<file path="config.mk">
export PLATFORM = asap7
export DESIGN_NAME = fetch_unit_flat
export DESIGN_NICKNAME = d
export VERILOG_FILES = /design/src/rtl/fetch_unit_if.sv /design/src/rtl/fetch_unit.sv /design/src/flat_wrapper.sv
export SDC_FILE = /design/constraint.sdc
export NUM_CORES = 1
export LEC_CHECK = 0
export BUFFER_PORTS_ARGS = -buffer_cell BUFx4_ASAP7_75t_R
export CAP_MARGIN = 0
export CORE_ASPECT_RATIO = 0.7
export CORE_UTILIZATION = 52
export CORNER = BC
export DETAILED_ROUTE_END_ITERATION = 7
export MAX_ROUTING_LAYER = M5
export PLACE_DENSITY = 0.78
export SETUP_SLACK_MARGIN = 10.0
export SYNTH_ARGS = -nofsm -noshare
export SYNTH_HDL_FRONTEND = slang
export SYNTH_SLANG_ARGS = --single-unit
</file>
<file path="constraint.sdc">
# times in ps, capacitances in fF
create_clock -name clk -period 290 [get_ports clk]
set_input_delay 29 -clock clk [delete_from_list [all_inputs] [get_ports clk]]
set_output_delay 29 -clock clk [all_outputs]
set_load 1 [all_outputs]
</file>
<file path="src/rtl/fetch_unit_if.sv">
// fetch_unit_if: groups the redirect, instruction-memory and decode signals of
// the fetch stage. The master side is the fetch unit; the slave side is the
// surrounding core / memory / test environment.
//
// Decode handshake: a transfer happens on every rising clk edge where
// dec_valid && dec_ready. While dec_valid && !dec_ready, dec_instr and dec_pc
// hold their values. dec_valid drops without a transfer only when a redirect
// or reset flushes the buffer. dec_ready may be driven independently of
// dec_valid.
interface fetch_unit_if #(
  parameter int N_REDIR = 2
);
  logic [N_REDIR-1:0]    redir_valid;
  logic [32*N_REDIR-1:0] redir_pc;
  logic                  imem_req;
  logic [31:0]           imem_addr;
  logic [31:0]           imem_rdata;
  logic                  dec_valid;
  logic                  dec_ready;
  logic [31:0]           dec_instr;
  logic [31:0]           dec_pc;
  logic                  misalign_exc;
  logic [31:0]           misalign_pc;

  modport master (
    input  redir_valid, redir_pc, imem_rdata, dec_ready,
    output imem_req, imem_addr, dec_valid, dec_instr, dec_pc,
           misalign_exc, misalign_pc
  );

  modport slave (
    output redir_valid, redir_pc, imem_rdata, dec_ready,
    input  imem_req, imem_addr, dec_valid, dec_instr, dec_pc,
           misalign_exc, misalign_pc
  );
endinterface

</file>
<file path="src/rtl/fetch_unit.sv">
// fetch_unit: instruction-fetch stage. Owns the PC, issues one read per cycle
// to a synchronous instruction memory (one cycle latency), buffers returned
// instructions with their PC in a small FIFO and hands them to decode.
// Any redirect flushes the FIFO and discards the in-flight response.
//
// Build option: define FETCH_ALIGN_CHECK_EN to trap misaligned redirect
// targets (sets misalign_exc/misalign_pc and stalls fetch until the next
// aligned redirect). Without it, targets have bits [1:0] cleared and the
// misalign outputs are tied to zero.
module fetch_unit #(
  parameter logic [31:0] RESET_PC   = 32'h0000_0000,
  parameter int          IBUF_DEPTH = 2,
  parameter int          N_REDIR    = 2
) (
  input logic        clk,
  input logic        rst,
  fetch_unit_if.master bus
);

  localparam int PW = (IBUF_DEPTH > 1) ? $clog2(IBUF_DEPTH) : 1;
  localparam int CW = $clog2(IBUF_DEPTH + 1);

  logic [31:0]   pc;
  logic [31:0]   inflight_pc;
  logic          inflight;
  logic          exc;
  logic [CW-1:0] count;
  logic [PW-1:0] rd_ptr;
  logic [PW-1:0] wr_ptr;
  logic [31:0]   buf_pc    [IBUF_DEPTH];
  logic [31:0]   buf_instr [IBUF_DEPTH];

  logic          redirect;
  logic          pop;
  logic          issue;
  logic [31:0]   tgt_raw;
  logic [31:0]   tgt_pc;
  logic [CW:0]   occupancy;

`ifdef FETCH_ALIGN_CHECK_EN
  logic [31:0]   misalign_pc_q;
  logic          tgt_misaligned;
`endif

  // Redirect target select: walk from the highest index down so the lowest
  // set index is the last (winning) assignment.
  always_comb begin
    tgt_raw = '0;
    for (int i = N_REDIR - 1; i >= 0; i--) begin
      if (bus.redir_valid[i]) tgt_raw = bus.redir_pc[32*i +: 32];
    end
  end

  assign redirect = |bus.redir_valid;

`ifdef FETCH_ALIGN_CHECK_EN
  assign tgt_pc         = tgt_raw;
  assign tgt_misaligned = (tgt_raw[1:0] != 2'b00);
`else
  assign tgt_pc         = tgt_raw & 32'hFFFF_FFFC;
`endif

  // A request is only issued if its response is guaranteed a FIFO slot,
  // counting the response already in flight and this cycle's pop.
  assign pop       = (count != '0) && bus.dec_ready;
  assign occupancy = (CW+1)'(count) + (CW+1)'(inflight) - (CW+1)'(pop);
  assign issue     = !rst && !exc && !redirect &&
                     (occupancy < (CW+1)'(IBUF_DEPTH));

  // PC, FIFO pointers/count, in-flight tracking and exception state.
  // A redirect takes priority over both push and pop.
  always_ff @(posedge clk) begin
    if (rst) begin
      pc          <= RESET_PC;
      inflight    <= 1'b0;
      inflight_pc <= '0;
      exc         <= 1'b0;
      count       <= '0;
      rd_ptr      <= '0;
      wr_ptr      <= '0;
`ifdef FETCH_ALIGN_CHECK_EN
      misalign_pc_q <= '0;
`endif
    end else if (redirect) begin
      pc       <= tgt_pc;
      inflight <= 1'b0;
      count    <= '0;
      rd_ptr   <= '0;
      wr_ptr   <= '0;
`ifdef FETCH_ALIGN_CHECK_EN
      if (tgt_misaligned) begin
        exc           <= 1'b1;
        misalign_pc_q <= tgt_raw;
      end else begin
        exc <= 1'b0;
      end
`endif
    end else begin
      if (inflight) wr_ptr <= wr_ptr + 1'b1;
      if (pop)      rd_ptr <= rd_ptr + 1'b1;
      count    <= count + CW'(inflight) - CW'(pop);
      inflight <= issue;
      if (issue) begin
        inflight_pc <= pc;
        pc          <= pc + 32'd4;
      end
    end
  end

  // FIFO storage: capture the memory response tagged with its PC unless a
  // redirect or reset kills it this cycle.
  always_ff @(posedge clk) begin
    if (!rst && !redirect && inflight) begin
      buf_pc[wr_ptr]    <= inflight_pc;
      buf_instr[wr_ptr] <= bus.imem_rdata;
    end
  end

  assign bus.imem_req  = issue;
  assign bus.imem_addr = pc;
  assign bus.dec_valid = (count != '0);
  // Storage is not reset; gating keeps the head outputs at zero when empty.
  assign bus.dec_instr = bus.dec_valid ? buf_instr[rd_ptr] : '0;
  assign bus.dec_pc    = bus.dec_valid ? buf_pc[rd_ptr]    : '0;

`ifdef FETCH_ALIGN_CHECK_EN
  assign bus.misalign_exc = exc;
  assign bus.misalign_pc  = misalign_pc_q;
`else
  assign bus.misalign_exc = 1'b0;
  assign bus.misalign_pc  = '0;
`endif

endmodule

</file>
<file path="src/flat_wrapper.sv">
// flat-port wrapper written by rule: the top's interface ports become plain ports
module fetch_unit_flat 
#(
  parameter logic [31:0] RESET_PC   = 32'h0000_0000,
  parameter int          IBUF_DEPTH = 2,
  parameter int          N_REDIR    = 2
)
  (clk, rst, bus_redir_valid, bus_redir_pc, bus_imem_rdata, bus_dec_ready, bus_imem_req, bus_imem_addr, bus_dec_valid, bus_dec_instr, bus_dec_pc, bus_misalign_exc, bus_misalign_pc);
  fetch_unit_if #(.N_REDIR(N_REDIR)) bus_i ();
  input logic clk;
  input logic rst;
  input wire logic [$bits(bus_i.redir_valid)-1:0] bus_redir_valid;
  input wire logic [$bits(bus_i.redir_pc)-1:0] bus_redir_pc;
  input wire logic [$bits(bus_i.imem_rdata)-1:0] bus_imem_rdata;
  input wire logic [$bits(bus_i.dec_ready)-1:0] bus_dec_ready;
  output wire logic [$bits(bus_i.imem_req)-1:0] bus_imem_req;
  output wire logic [$bits(bus_i.imem_addr)-1:0] bus_imem_addr;
  output wire logic [$bits(bus_i.dec_valid)-1:0] bus_dec_valid;
  output wire logic [$bits(bus_i.dec_instr)-1:0] bus_dec_instr;
  output wire logic [$bits(bus_i.dec_pc)-1:0] bus_dec_pc;
  output wire logic [$bits(bus_i.misalign_exc)-1:0] bus_misalign_exc;
  output wire logic [$bits(bus_i.misalign_pc)-1:0] bus_misalign_pc;
  assign bus_i.redir_valid = bus_redir_valid;
  assign bus_i.redir_pc = bus_redir_pc;
  assign bus_i.imem_rdata = bus_imem_rdata;
  assign bus_i.dec_ready = bus_dec_ready;
  assign bus_imem_req = bus_i.imem_req;
  assign bus_imem_addr = bus_i.imem_addr;
  assign bus_dec_valid = bus_i.dec_valid;
  assign bus_dec_instr = bus_i.dec_instr;
  assign bus_dec_pc = bus_i.dec_pc;
  assign bus_misalign_exc = bus_i.misalign_exc;
  assign bus_misalign_pc = bus_i.misalign_pc;
  fetch_unit #(.RESET_PC(RESET_PC), .IBUF_DEPTH(IBUF_DEPTH), .N_REDIR(N_REDIR)) u_core (.clk(clk), .rst(rst), .bus(bus_i));
endmodule
</file>
==> impl_metrics.ini, run 1 <==
[sta]
skew_ps = 4.520
finalSetupTns_ps = 0
finalSetupViolCount = 0
worstMarginPinSlew_ps = 97.73
hold_ws_ps = 1.160
min_period_ps = 264.7
drv_slew = 0
hold_viol_final = 0
max_freq_mhz = 3778
fin_ws_ps = 25.30
rsz0062_at_grt = no
period_share_pct = 91.27
relSlewSlack_pct = 69.46

[synthesis]
yosys.area.top_type_share_pct = 41.06
synth_area_leaders = DFFHQNx1 41%, NAND2x1 10%, OA211x2 8.8%
yosysSeqAreaShare_pct = 41.06
synthFlopType = DFFHQNx1
netlist_instances = 1078
async_reset_ff_share_pct = 0
synth_top_cell_by_area = DFFHQNx1
synth.distinct_cells = 31
avgSynthCellArea_um2 = 0.1252
synth_seq_cells = 190
syn_area_um2 = 134.9
yosysWarnings = 1

[clocking]
clkTransAtPathRegs_ps = 16
cts_tree = built
clock-root-buffer = BUFx4
cts-resized-gates = 0
clock_sinks = 190
clkLatencyLatePin_ps = 64
numCtsBuffers = 17
cts_buffer_depth = 2
htree_levels = 4

[worst_hold_path]
min_to = u_core.bus.imem_addr[10]$_SDFFE_PP0P_
worst_hold_path_type = in2reg
min_from = bus_redir_pc[42]
hold_path_depth = 4

[floorplan]
dieWidth_um = 21.25
core_um2 = 254.3
die-area_um2 = 328.9
io_pins = 232
start_util_pct = 53.05
dieHeight_um = 15.48
num_rows = 49

[power]
intPower_mw = 1.872
p_seq_share_pct = 49.3
p_sw_uw = 682.6
ir_drop_mv = 6.983
powerDensity_nw_per_um2 = 15350
power.share.combinational_pct = 18.6
power.leakage_nw = 109.4
clockPowerShare_pct = 32.1
p_sw_share_pct = 26.72

[detailed_routing]
num_vias = 10200
vias_per_cell = 7.058
post_drt_wl_per_cell_um = 2.057
drcViolationCount = 0
first_pass_iters = 4
drtIter0Drc = 286
wl_um = 2973
ant_nets = 0

[setup_path]
worstRegToRegCells = 7
startpoint_type = flop
arrival_ps = 236
reg2reg_slack_ps = 48
critPathRequiredTime_ps = 261
end_kind = primary output
reg2reg_to = u_core.bus.imem_addr[21]$_SDFFE_PP0P_
crit_fanout = 18
rr_startpoint = u_core.inflight$_SDFF_PP0_
crit_type = reg2out

[global_route]
grt_pass1_vias = 9315
grt_max_degree = 52
grt_pass1_wl_um = 4599
grt_overflow = 0
grt_usage_pct = 13.88

[place]
place_inst = 1309
hpwlAfterDp_um = 2033
gp_congestion = 0.5958
io_buffers = 190
post-place-ws_ps = 55.53

[final_layout]
final_common_cell = BUFx4
finalNetCount = 1435
antenna_cells = 0
register_area_um2 = 55.43
final_cell_mix = 191 x BUFx4, 189 x DFFHQNx1, 158 x NAND2x1, 129 x INVx1, 105 x BUFx2
areaGrowthSynthToFinish_pct = 23.36
finalNonFillerCells = 1445
multi_input_area_um2 = 65.23
fill_cells = 1307
drive_gt1_share_pct = 45.43

[status]
status = completed

[run]
maxCapViolCount = 0
==> worst max-delay path, stage by stage (launching register included) <==
cell	delay, ps
DFFHQNx3	73
BUFx3	35
NAND2x1	9
OA211x2	28
BUFx4	19
==> metrics by stage <==
step                      power [mW]  util, %  cell area (um^2)
after detailed placement       1.732    60.08             152.8
final                          2.555    65.44             166.4
after floorplan                1.632        -             136.5
after global routing           2.618    65.44             166.4
after global placement         1.726    60.08             152.8
after CTS                      2.558    65.13             165.6
==> layout make-up <==
class | count | area share (%)
multi-input cells | 641 | 39.19
flip-flops and latches | 190 | 33.30
repair buffers | 318 | 17.83
inverters | 129 | 3.390
clock buffers | 21 | 2.391
well taps | 98 | 1.717
clock inverters | 11 | 1.209
tie cells | 37 | 0.9723
==> state kept, by name, indices dropped and copies added (netlist names), named ones only <==
| signal | flops |
|---|---|
| u_core.rd_ptr | 1 |
| u_core.count | 2 |
| u_core.inflight_pc | 30 |
| u_core.inflight | 1 |
| u_core.buf_instr | 64 |
| u_core.buf_pc | 60 |
| u_core.bus.imem_addr | 30 |
| u_core.wr_ptr | 1 |
==> routing by layer <==
layer	share of wire, %	wire length [um]	up-vias	global-route usage (%)
M2	41	1217	5361	26.27
M3	43	1289	628	18.70
M1	-	-	4060	-
M5	4.4	130	0	3.385
M4	11	336	150	4.268
M7	0	0	-	-
M6	0	0	0	-
==> worst max-delay path by stage <==
stage	endpoint	slack, ps	cells past startpoint
after floorplan	u_core.bus.imem_addr[14]$_SDFFE_PP0P_	75	6
after global placement	u_core.bus.imem_addr[24]$_SDFFE_PP0P_	57	5
after detailed placement	u_core.bus.imem_addr[24]$_SDFFE_PP0P_	56	5
after CTS	bus_dec_pc[27]	13	4
after global routing	bus_dec_pc[24]	17	4
final	bus_dec_pc[27]	25	4
==> power by group through the flow <==
stage	sequential (mW)	clock (mW)	combinational, mW
after CTS	1.26	0.825	0.471
final	1.26	0.819	0.475
after detailed placement	1.29	0	0.440
after global routing	1.27	0.854	0.497
after floorplan	1.28	0	0.351
after global placement	1.29	0	0.435
==> synthesized netlist by cell type (8+ instances only) <==
| master | n |
|---|---|
| AO21x1 | 80 |
| DFFHQNx1 | 190 |
| OR4x1 | 13 |
| BUFx2 | 113 |
| AOI221x1 | 8 |
| OR3x1 | 16 |
| AND3x1 | 15 |
| OAI21x1 | 11 |
| NAND2x1 | 158 |
| NOR2x1 | 39 |
| AND2x2 | 46 |
| INVx1 | 129 |
| OA21x2 | 92 |
| AO221x1 | 20 |
| OA211x2 | 102 |
==> what timing repair did <==
| item | in CTS | in global routing |
|---|---|---|
| hold buffers | 94 | 9 |
| endpoints found under the hold margin | 83 | 9 |
| setup buffers | 0 | 1 |
| setup endpoints to repair | 0 | 10 |
==> logic make-up (layout without fill, tap and decap cells) <==
kind of cell              count (synthesis)  after routing  synth area share [%]
AOI/OAI and AO/OA                       332            332                 27.44
and+or+nand+nor                         301            301                 19.93
buffers and inverters                   246            479                 10.59
DFF                                     190            190                 41.06
xor gates and xnor gates                  8              8                0.9509
other                                     1             37               0.03242
No activity file was read; power rests on OpenSTA's default activity.
==> run 2: changes to the inputs <==
==> constraint.sdc (replaced) <==
# times in ps, capacitances in fF
create_clock -name clk -period 265 [get_ports clk]
set_input_delay 26.5 -clock clk [delete_from_list [all_inputs] [get_ports clk]]
set_output_delay 26.5 -clock clk [all_outputs]
set_load 1 [all_outputs]
==> run 2 against run 1 <==
Total power grew 11%. Clock power is 14% higher. Global-route usage barely moved. Sequential power increased by 9.5%. Cell count grew 1.9%.
==> impl_metrics.ini, run 2 (synthesis gave the netlist of run 1 again) <==
[status]
status = completed

[sta]
worstMarginPinSlew_ps = 99.53
period_share_pct = 92.35
min_period_ps = 244.7
finalSetupViolCount = 0
relSlewSlack_pct = 68.90
finalSetupTns_ps = 0
rsz0062_at_grt = no
hold_ws_ps = 2.684
hold_viol_final = 0
fin_ws_ps = 20.27
skew_ps = 5.741
max_freq_mhz = 4086
drv_slew = 0

[detailed_routing]
dr_wl_m4_um = 299
first_pass_iters = 4
post_drt_wl_per_cell_um = 1.995
vias_per_cell = 6.956
wl_m3_um = 1261
num_vias = 10240
ant_nets = 0
wl_m2_um = 1249
wl_um = 2936
drtIter0Drc = 291
drcViolationCount = 0

[setup_path]
end_kind = primary output
rr_startpoint = u_core.bus.imem_addr[2]$_SDFFE_PP0P_
startpoint_type = flop
slowest_delay_ps = 60
critPathRequiredTime_ps = 239
cp_slowest_cell = DFFHQNx3
crit_fanout = 30
reg2reg_slack_ps = 21
arrival_ps = 218
crit_family = flip-flops
worstPathCellList = BUFx6f > NAND2x1 > OA211x2 > BUFx4
reg2reg_to = u_core.bus.imem_addr[25]$_SDFFE_PP0P_
worstRegToRegCells = 6
critical_path_buf_inv_count = 2
crit_type = reg2out

[clocking]
clock_sinks = 190
clkTransAtPathRegs_ps = 16
cts_tree = built
htree_levels = 4
numCtsBuffers = 17
clock-root-buffer = BUFx4
cts_buffer_depth = 2
clkLatencyLatePin_ps = 66

[final_layout]
finalNetCount = 1463
final_common_cell = BUFx4
largest_reg_flops = 64
largest-register = u_core.buf_instr
antenna_cells = 0
finalNonFillerCells = 1472
drive_gt1_share_pct = 46.58
reg_top3 = u_core.buf_instr: 64 flops, u_core.buf_pc: 60 flops
final_cell_mix = 191 x BUFx4, 188 x DFFHQNx1, 158 x NAND2x1, 131 x BUFx2, 129 x INVx1
areaGrowthSynthToFinish_pct = 24.42

[worst_hold_path]
min_to = u_core.buf_instr[0][6]$_DFFE_PP_
min_from = bus_imem_rdata[6]
worst_hold_path_type = in2reg
hold_path_depth = 4

[floorplan]
dieWidth_um = 21.25
dieHeight_um = 15.48
die-area_um2 = 328.9
num_rows = 49
core_um2 = 254.3
start_util_pct = 53.05
io_pins = 232

[global_route]
grt_pass1_vias = 9377
grt_overflow = 0
grt_usage_pct = 13.87
grt_max_degree = 52
grt_pass1_wl_um = 4597

[power]
power.share.combinational_pct = 18.7
p_seq_share_pct = 48.6
powerDensity_nw_per_um2 = 16920
p_sw_share_pct = 25.77
clockPowerShare_pct = 32.7
p_sw_uw = 731.9
intPower_mw = 2.108
ir_drop_mv = 7.318
power.leakage_nw = 111.1

[place]
post-place-ws_ps = 28.98
hpwlAfterDp_um = 2014
place_inst = 1308
io_buffers = 190
gp_congestion = 0.5911

[run]
maxCapViolCount = 0
==> run 2: cell count changes in the layout (fill, tap and decap cells not counted) <==
cell,delta
DFFHQNx1,-1
CKINVDCx5p33,-3
BUFx2,+26
BUFx3,+2
BUFx12,-2
BUFx4f,+3
INVx6,+1
DFFHQNx2,+1
BUFx24,+2
CKINVDCx6p67,-1
INVx3,+1
BUFx6f,-2
==> run 2: layout make-up <==
| class | instances | area (um^2) |
|---|---|---|
| clock inverters | 9 | 0.8894 |
| tie cells | 37 | 1.618 |
| flip-flops and latches | 190 | 55.45 |
| inverters | 129 | 5.642 |
| well taps | 98 | 2.858 |
| fillers | 1322 | 86.46 |
| repair buffers | 346 | 31.68 |
| multi-input cells | 641 | 65.23 |
| clock buffers | 22 | 4.505 |
==> run 2: worst max-delay path by stage <==
| stage | end | depth (start not counted) |
|---|---|---|
| after floorplan | u_core.bus.imem_addr[14]$_SDFFE_PP0P_ | 6 |
| after global placement | u_core.bus.imem_addr[16]$_SDFFE_PP0P_ | 7 |
| after detailed placement | u_core.bus.imem_addr[14]$_SDFFE_PP0P_ | 7 |
| after CTS | bus_dec_pc[24] | 4 |
| after global routing | bus_dec_pc[25] | 4 |
| final | bus_dec_pc[19] | 4 |
==> run 2: stage by stage <==
stage | util, % | cell area, um^2 | power (mW)
floorplan | - | 136.5 | 1.786
global placement | 60.00 | 152.6 | 1.889
detailed placement | 60.00 | 152.6 | 1.895
CTS | 65.66 | 167.0 | 2.843
global route | 66.01 | 167.9 | 2.910
finish | 66.01 | 167.9 | 2.840
==> run 2: power groups by stage <==
stage	logic, mW	clock network [mW]	registers [mW]
after floorplan	0.384	0	1.40
after global placement	0.477	0	1.41
after detailed placement	0.481	0	1.41
after CTS	0.526	0.937	1.38
after global routing	0.556	0.969	1.39
final	0.531	0.930	1.38
==> run 2: tightest hold or removal path: cells and delay by family <==
kind	cells	cell delay (ps)
AO/OA/AOI/OAI	1	14
buffers and inverters	3	40
==> run 2: repair_timing <==
| item | 4_1_cts | 5_1_grt |
|---|---|---|
| setup endpoints to repair | 54 | 56 |
| setup buffers | 2 | 2 |
| gates resized for setup | 1 | 2 |
| hold endpoints to repair | 88 | 9 |
| hold buffers | 120 | 9 |
==> run 2: per-layer routing <==
layer | vias up | GRT usage [%] | part of all wire (%)
M1 | 4115 | - | -
M2 | 5369 | 26.62 | 43
M3 | 605 | 18.74 | 43
M4 | 150 | 3.750 | 10
M5 | 0 | 3.422 | 4.3
M6 | 0 | - | 0
M7 | - | - | 0
==> run 3: changes to the inputs <==
==> constraint.sdc (replaced) <==
# times in ps, capacitances in fF
create_clock -name clk -period 265 [get_ports clk]
set_input_delay 53 -clock clk [delete_from_list [all_inputs] [get_ports clk]]
set_output_delay 53 -clock clk [all_outputs]
set_load 1 [all_outputs]
==> run 3 against run 2 <==
The run now ends with setup timing unresolved. Setup slack got worse by 21 ps. Non-clock buffer count is 120 lower. Sequential power about the same. Die area is the same. Combinational power is 7.5% lower. Core utilization is 1.9 points lower. Fmax decreased by 7.8%. Largest power group unchanged. Sequential share of layout area is 1.0 points higher.
==> impl_metrics.ini, run 3 (synthesis gave the netlist of run 1 again) <==
[status]
status = finished with violations
violations = setup timing

[clocking]
clock_sinks = 190
cts_hold_buf = 0
htree_levels = 4
clock-root-buffer = BUFx4
cts_buffer_depth = 2
clkTransAtPathRegs_ps = 16
cts_tree = built
numCtsBuffers = 17
clkLatencyLatePin_ps = 65

[final_layout]
design_area_um2 = 162.9
final_common_cell = DFFHQNx1
utilization_pct = 64.06
largest-register = u_core.buf_instr
areaGrowthSynthToFinish_pct = 20.75
drive_gt1_share_pct = 42.23
final_cell_mix = 186 x DFFHQNx1, 177 x BUFx4, 153 x NAND2x1, 128 x INVx1, 102 x OA211x2
reg_top3 = u_core.buf_instr: 64 flops, u_core.buf_pc: 60 flops
largest_reg_flops = 64
antenna_cells = 0
finalNetCount = 1343

[place]
io_buffers = 190
post-place-ws_ps = 17.70
gp_congestion = 0.5987
hpwlAfterDp_um = 1990
dpl_cell_area_um2 = 153.0

[global_route]
grt_max_degree = 52
grt_overflow = 0
grt_pass1_wl_um = 4533
grt_usage_pct = 13.68
grt_pass1_vias = 9160

[sta]
hold_ws_ps = 4.703
relSlewSlack_pct = 68.59
hold_viol_final = 0
max_freq_mhz = 3766
period_share_pct = 100.2
fin_ws_ps = -0.5400
finalSetupViolCount = 1
rsz0062_at_grt = yes
skew_ps = 6.358
min_period_ps = 265.5
drv_slew = 0
worstMarginPinSlew_ps = 100.5

[setup_path]
slowest_delay_ps = 53
reg2reg_to = u_core.bus.imem_addr[24]$_SDFFE_PP0P_
rr_startpoint = u_core.count[0]$_SDFF_PP0_
crit_family = buffers and inverters
arrival_ps = 213
critPathRequiredTime_ps = 212
reg2reg_slack_ps = 34
worst-path-stages = 4
crit_top_cell = BUFx12f
cp_slowest_cell = DFFHQNx3
critical_path_buf_inv_count = 3
crit_fanout = 34
startpoint_type = flop
end_kind = primary output
worstRegToRegCells = 7
endpoint = bus_dec_pc[12]
crit_type = reg2out
worstPathCellList = BUFx12f > BUFx12f > OA211x2 > BUFx4

[worst_hold_path]
min_from = bus_imem_rdata[26]
worst_hold_path_type = in2reg

[floorplan]
dieHeight_um = 15.48
die-area_um2 = 328.9
core_um2 = 254.3
start_util_pct = 53.05
io_pins = 232
num_rows = 49
dieWidth_um = 21.25

[detailed_routing]
wl_m2_um = 1273
wl_um = 2904
vias_per_cell = 7.200
ant_nets = 0
drcViolationCount = 0
dr_wl_m4_um = 285
num_vias = 9742
drtIter0Drc = 280
wl_m3_um = 1215
first_pass_iters = 4
post_drt_wl_per_cell_um = 2.146

[power]
powerDensity_nw_per_um2 = 16760
power.leakage_nw = 112.7
ir_drop_mv = 5.925
power.total_mw = 2.731

[run]
maxCapViolCount = 0
[run 3: changes by cell type in the layout (fill, tap and decap cells not counted), moves of 4 or more]
cell	previous run	this run
BUFx3	17	13
BUFx4	191	177
BUFx6f	8	27
BUFx12f	0	5
NAND2x1	158	153
BUFx2	131	4
NAND2x2	0	5
[run 3: where the power goes]
part | switching [mW] | total, mW | internal, mW | leakage (nW)
Sequential | 0.113 | 1.38 | 1.27 | 29.3
Clock | 0.447 | 0.859 | 0.412 | 4.37
Combinational | 0.183 | 0.491 | 0.308 | 79.1
Total | 0.742 | 2.73 | 1.99 | 113
[run 3: timing repair]
item	CTS	global route
setup endpoints to repair	64	63
gates cloned	4	3
setup buffers	4	1
gates resized for setup	25	41
hold endpoints to repair	0	0
pin swaps	1	8
[run 3: how the worst min path moves through the flow]
stage,to,depth (start not counted),slack [ps]
2_1_floorplan,u_core.bus.imem_addr[9]$_SDFFE_PP0P_,1,42
3_3_place_gp,u_core.bus.imem_addr[9]$_SDFFE_PP0P_,1,44
3_5_place_dp,u_core.bus.imem_addr[9]$_SDFFE_PP0P_,1,44
4_1_cts,u_core.buf_instr[0][5]$_DFFE_PP_,2,5
5_1_grt,u_core.buf_instr[1][17]$_DFFE_PP_,2,0.7
6_report,u_core.buf_instr[1][26]$_DFFE_PP_,2,5
[run 3: layer usage]
layer,GRT usage (%),share of wire (%),vias to the layer above
M1,-,-,3875
M2,26.85,44,5113
M3,18.02,42,600
M4,3.761,9.8,154
M5,3.275,4.4,0
M6,-,0,0
M7,-,0,-
[run 3: stage by stage]
| step | TNS [ps] | instances |
|---|---|---|
| finish | -0.5400 | 1353 |
| global route | -308.2 | 1353 |
| CTS | 0 | 1349 |
| detailed placement | 0 | 1309 |
| global placement | 0 | 1309 |
| floorplan | 0 | 1114 |
[run 3: area by class of cell]
class / instances / area, um^2
well taps: 98 / 2.858
clock buffers: 21 / 3.660
inverters: 129 / 5.657
repair buffers: 226 / 25.52
multi-input cells: 641 / 65.65
fillers: 1368 / 91.42
clock inverters: 11 / 2.479
tie cells: 37 / 1.618
flip-flops and latches: 190 / 55.48
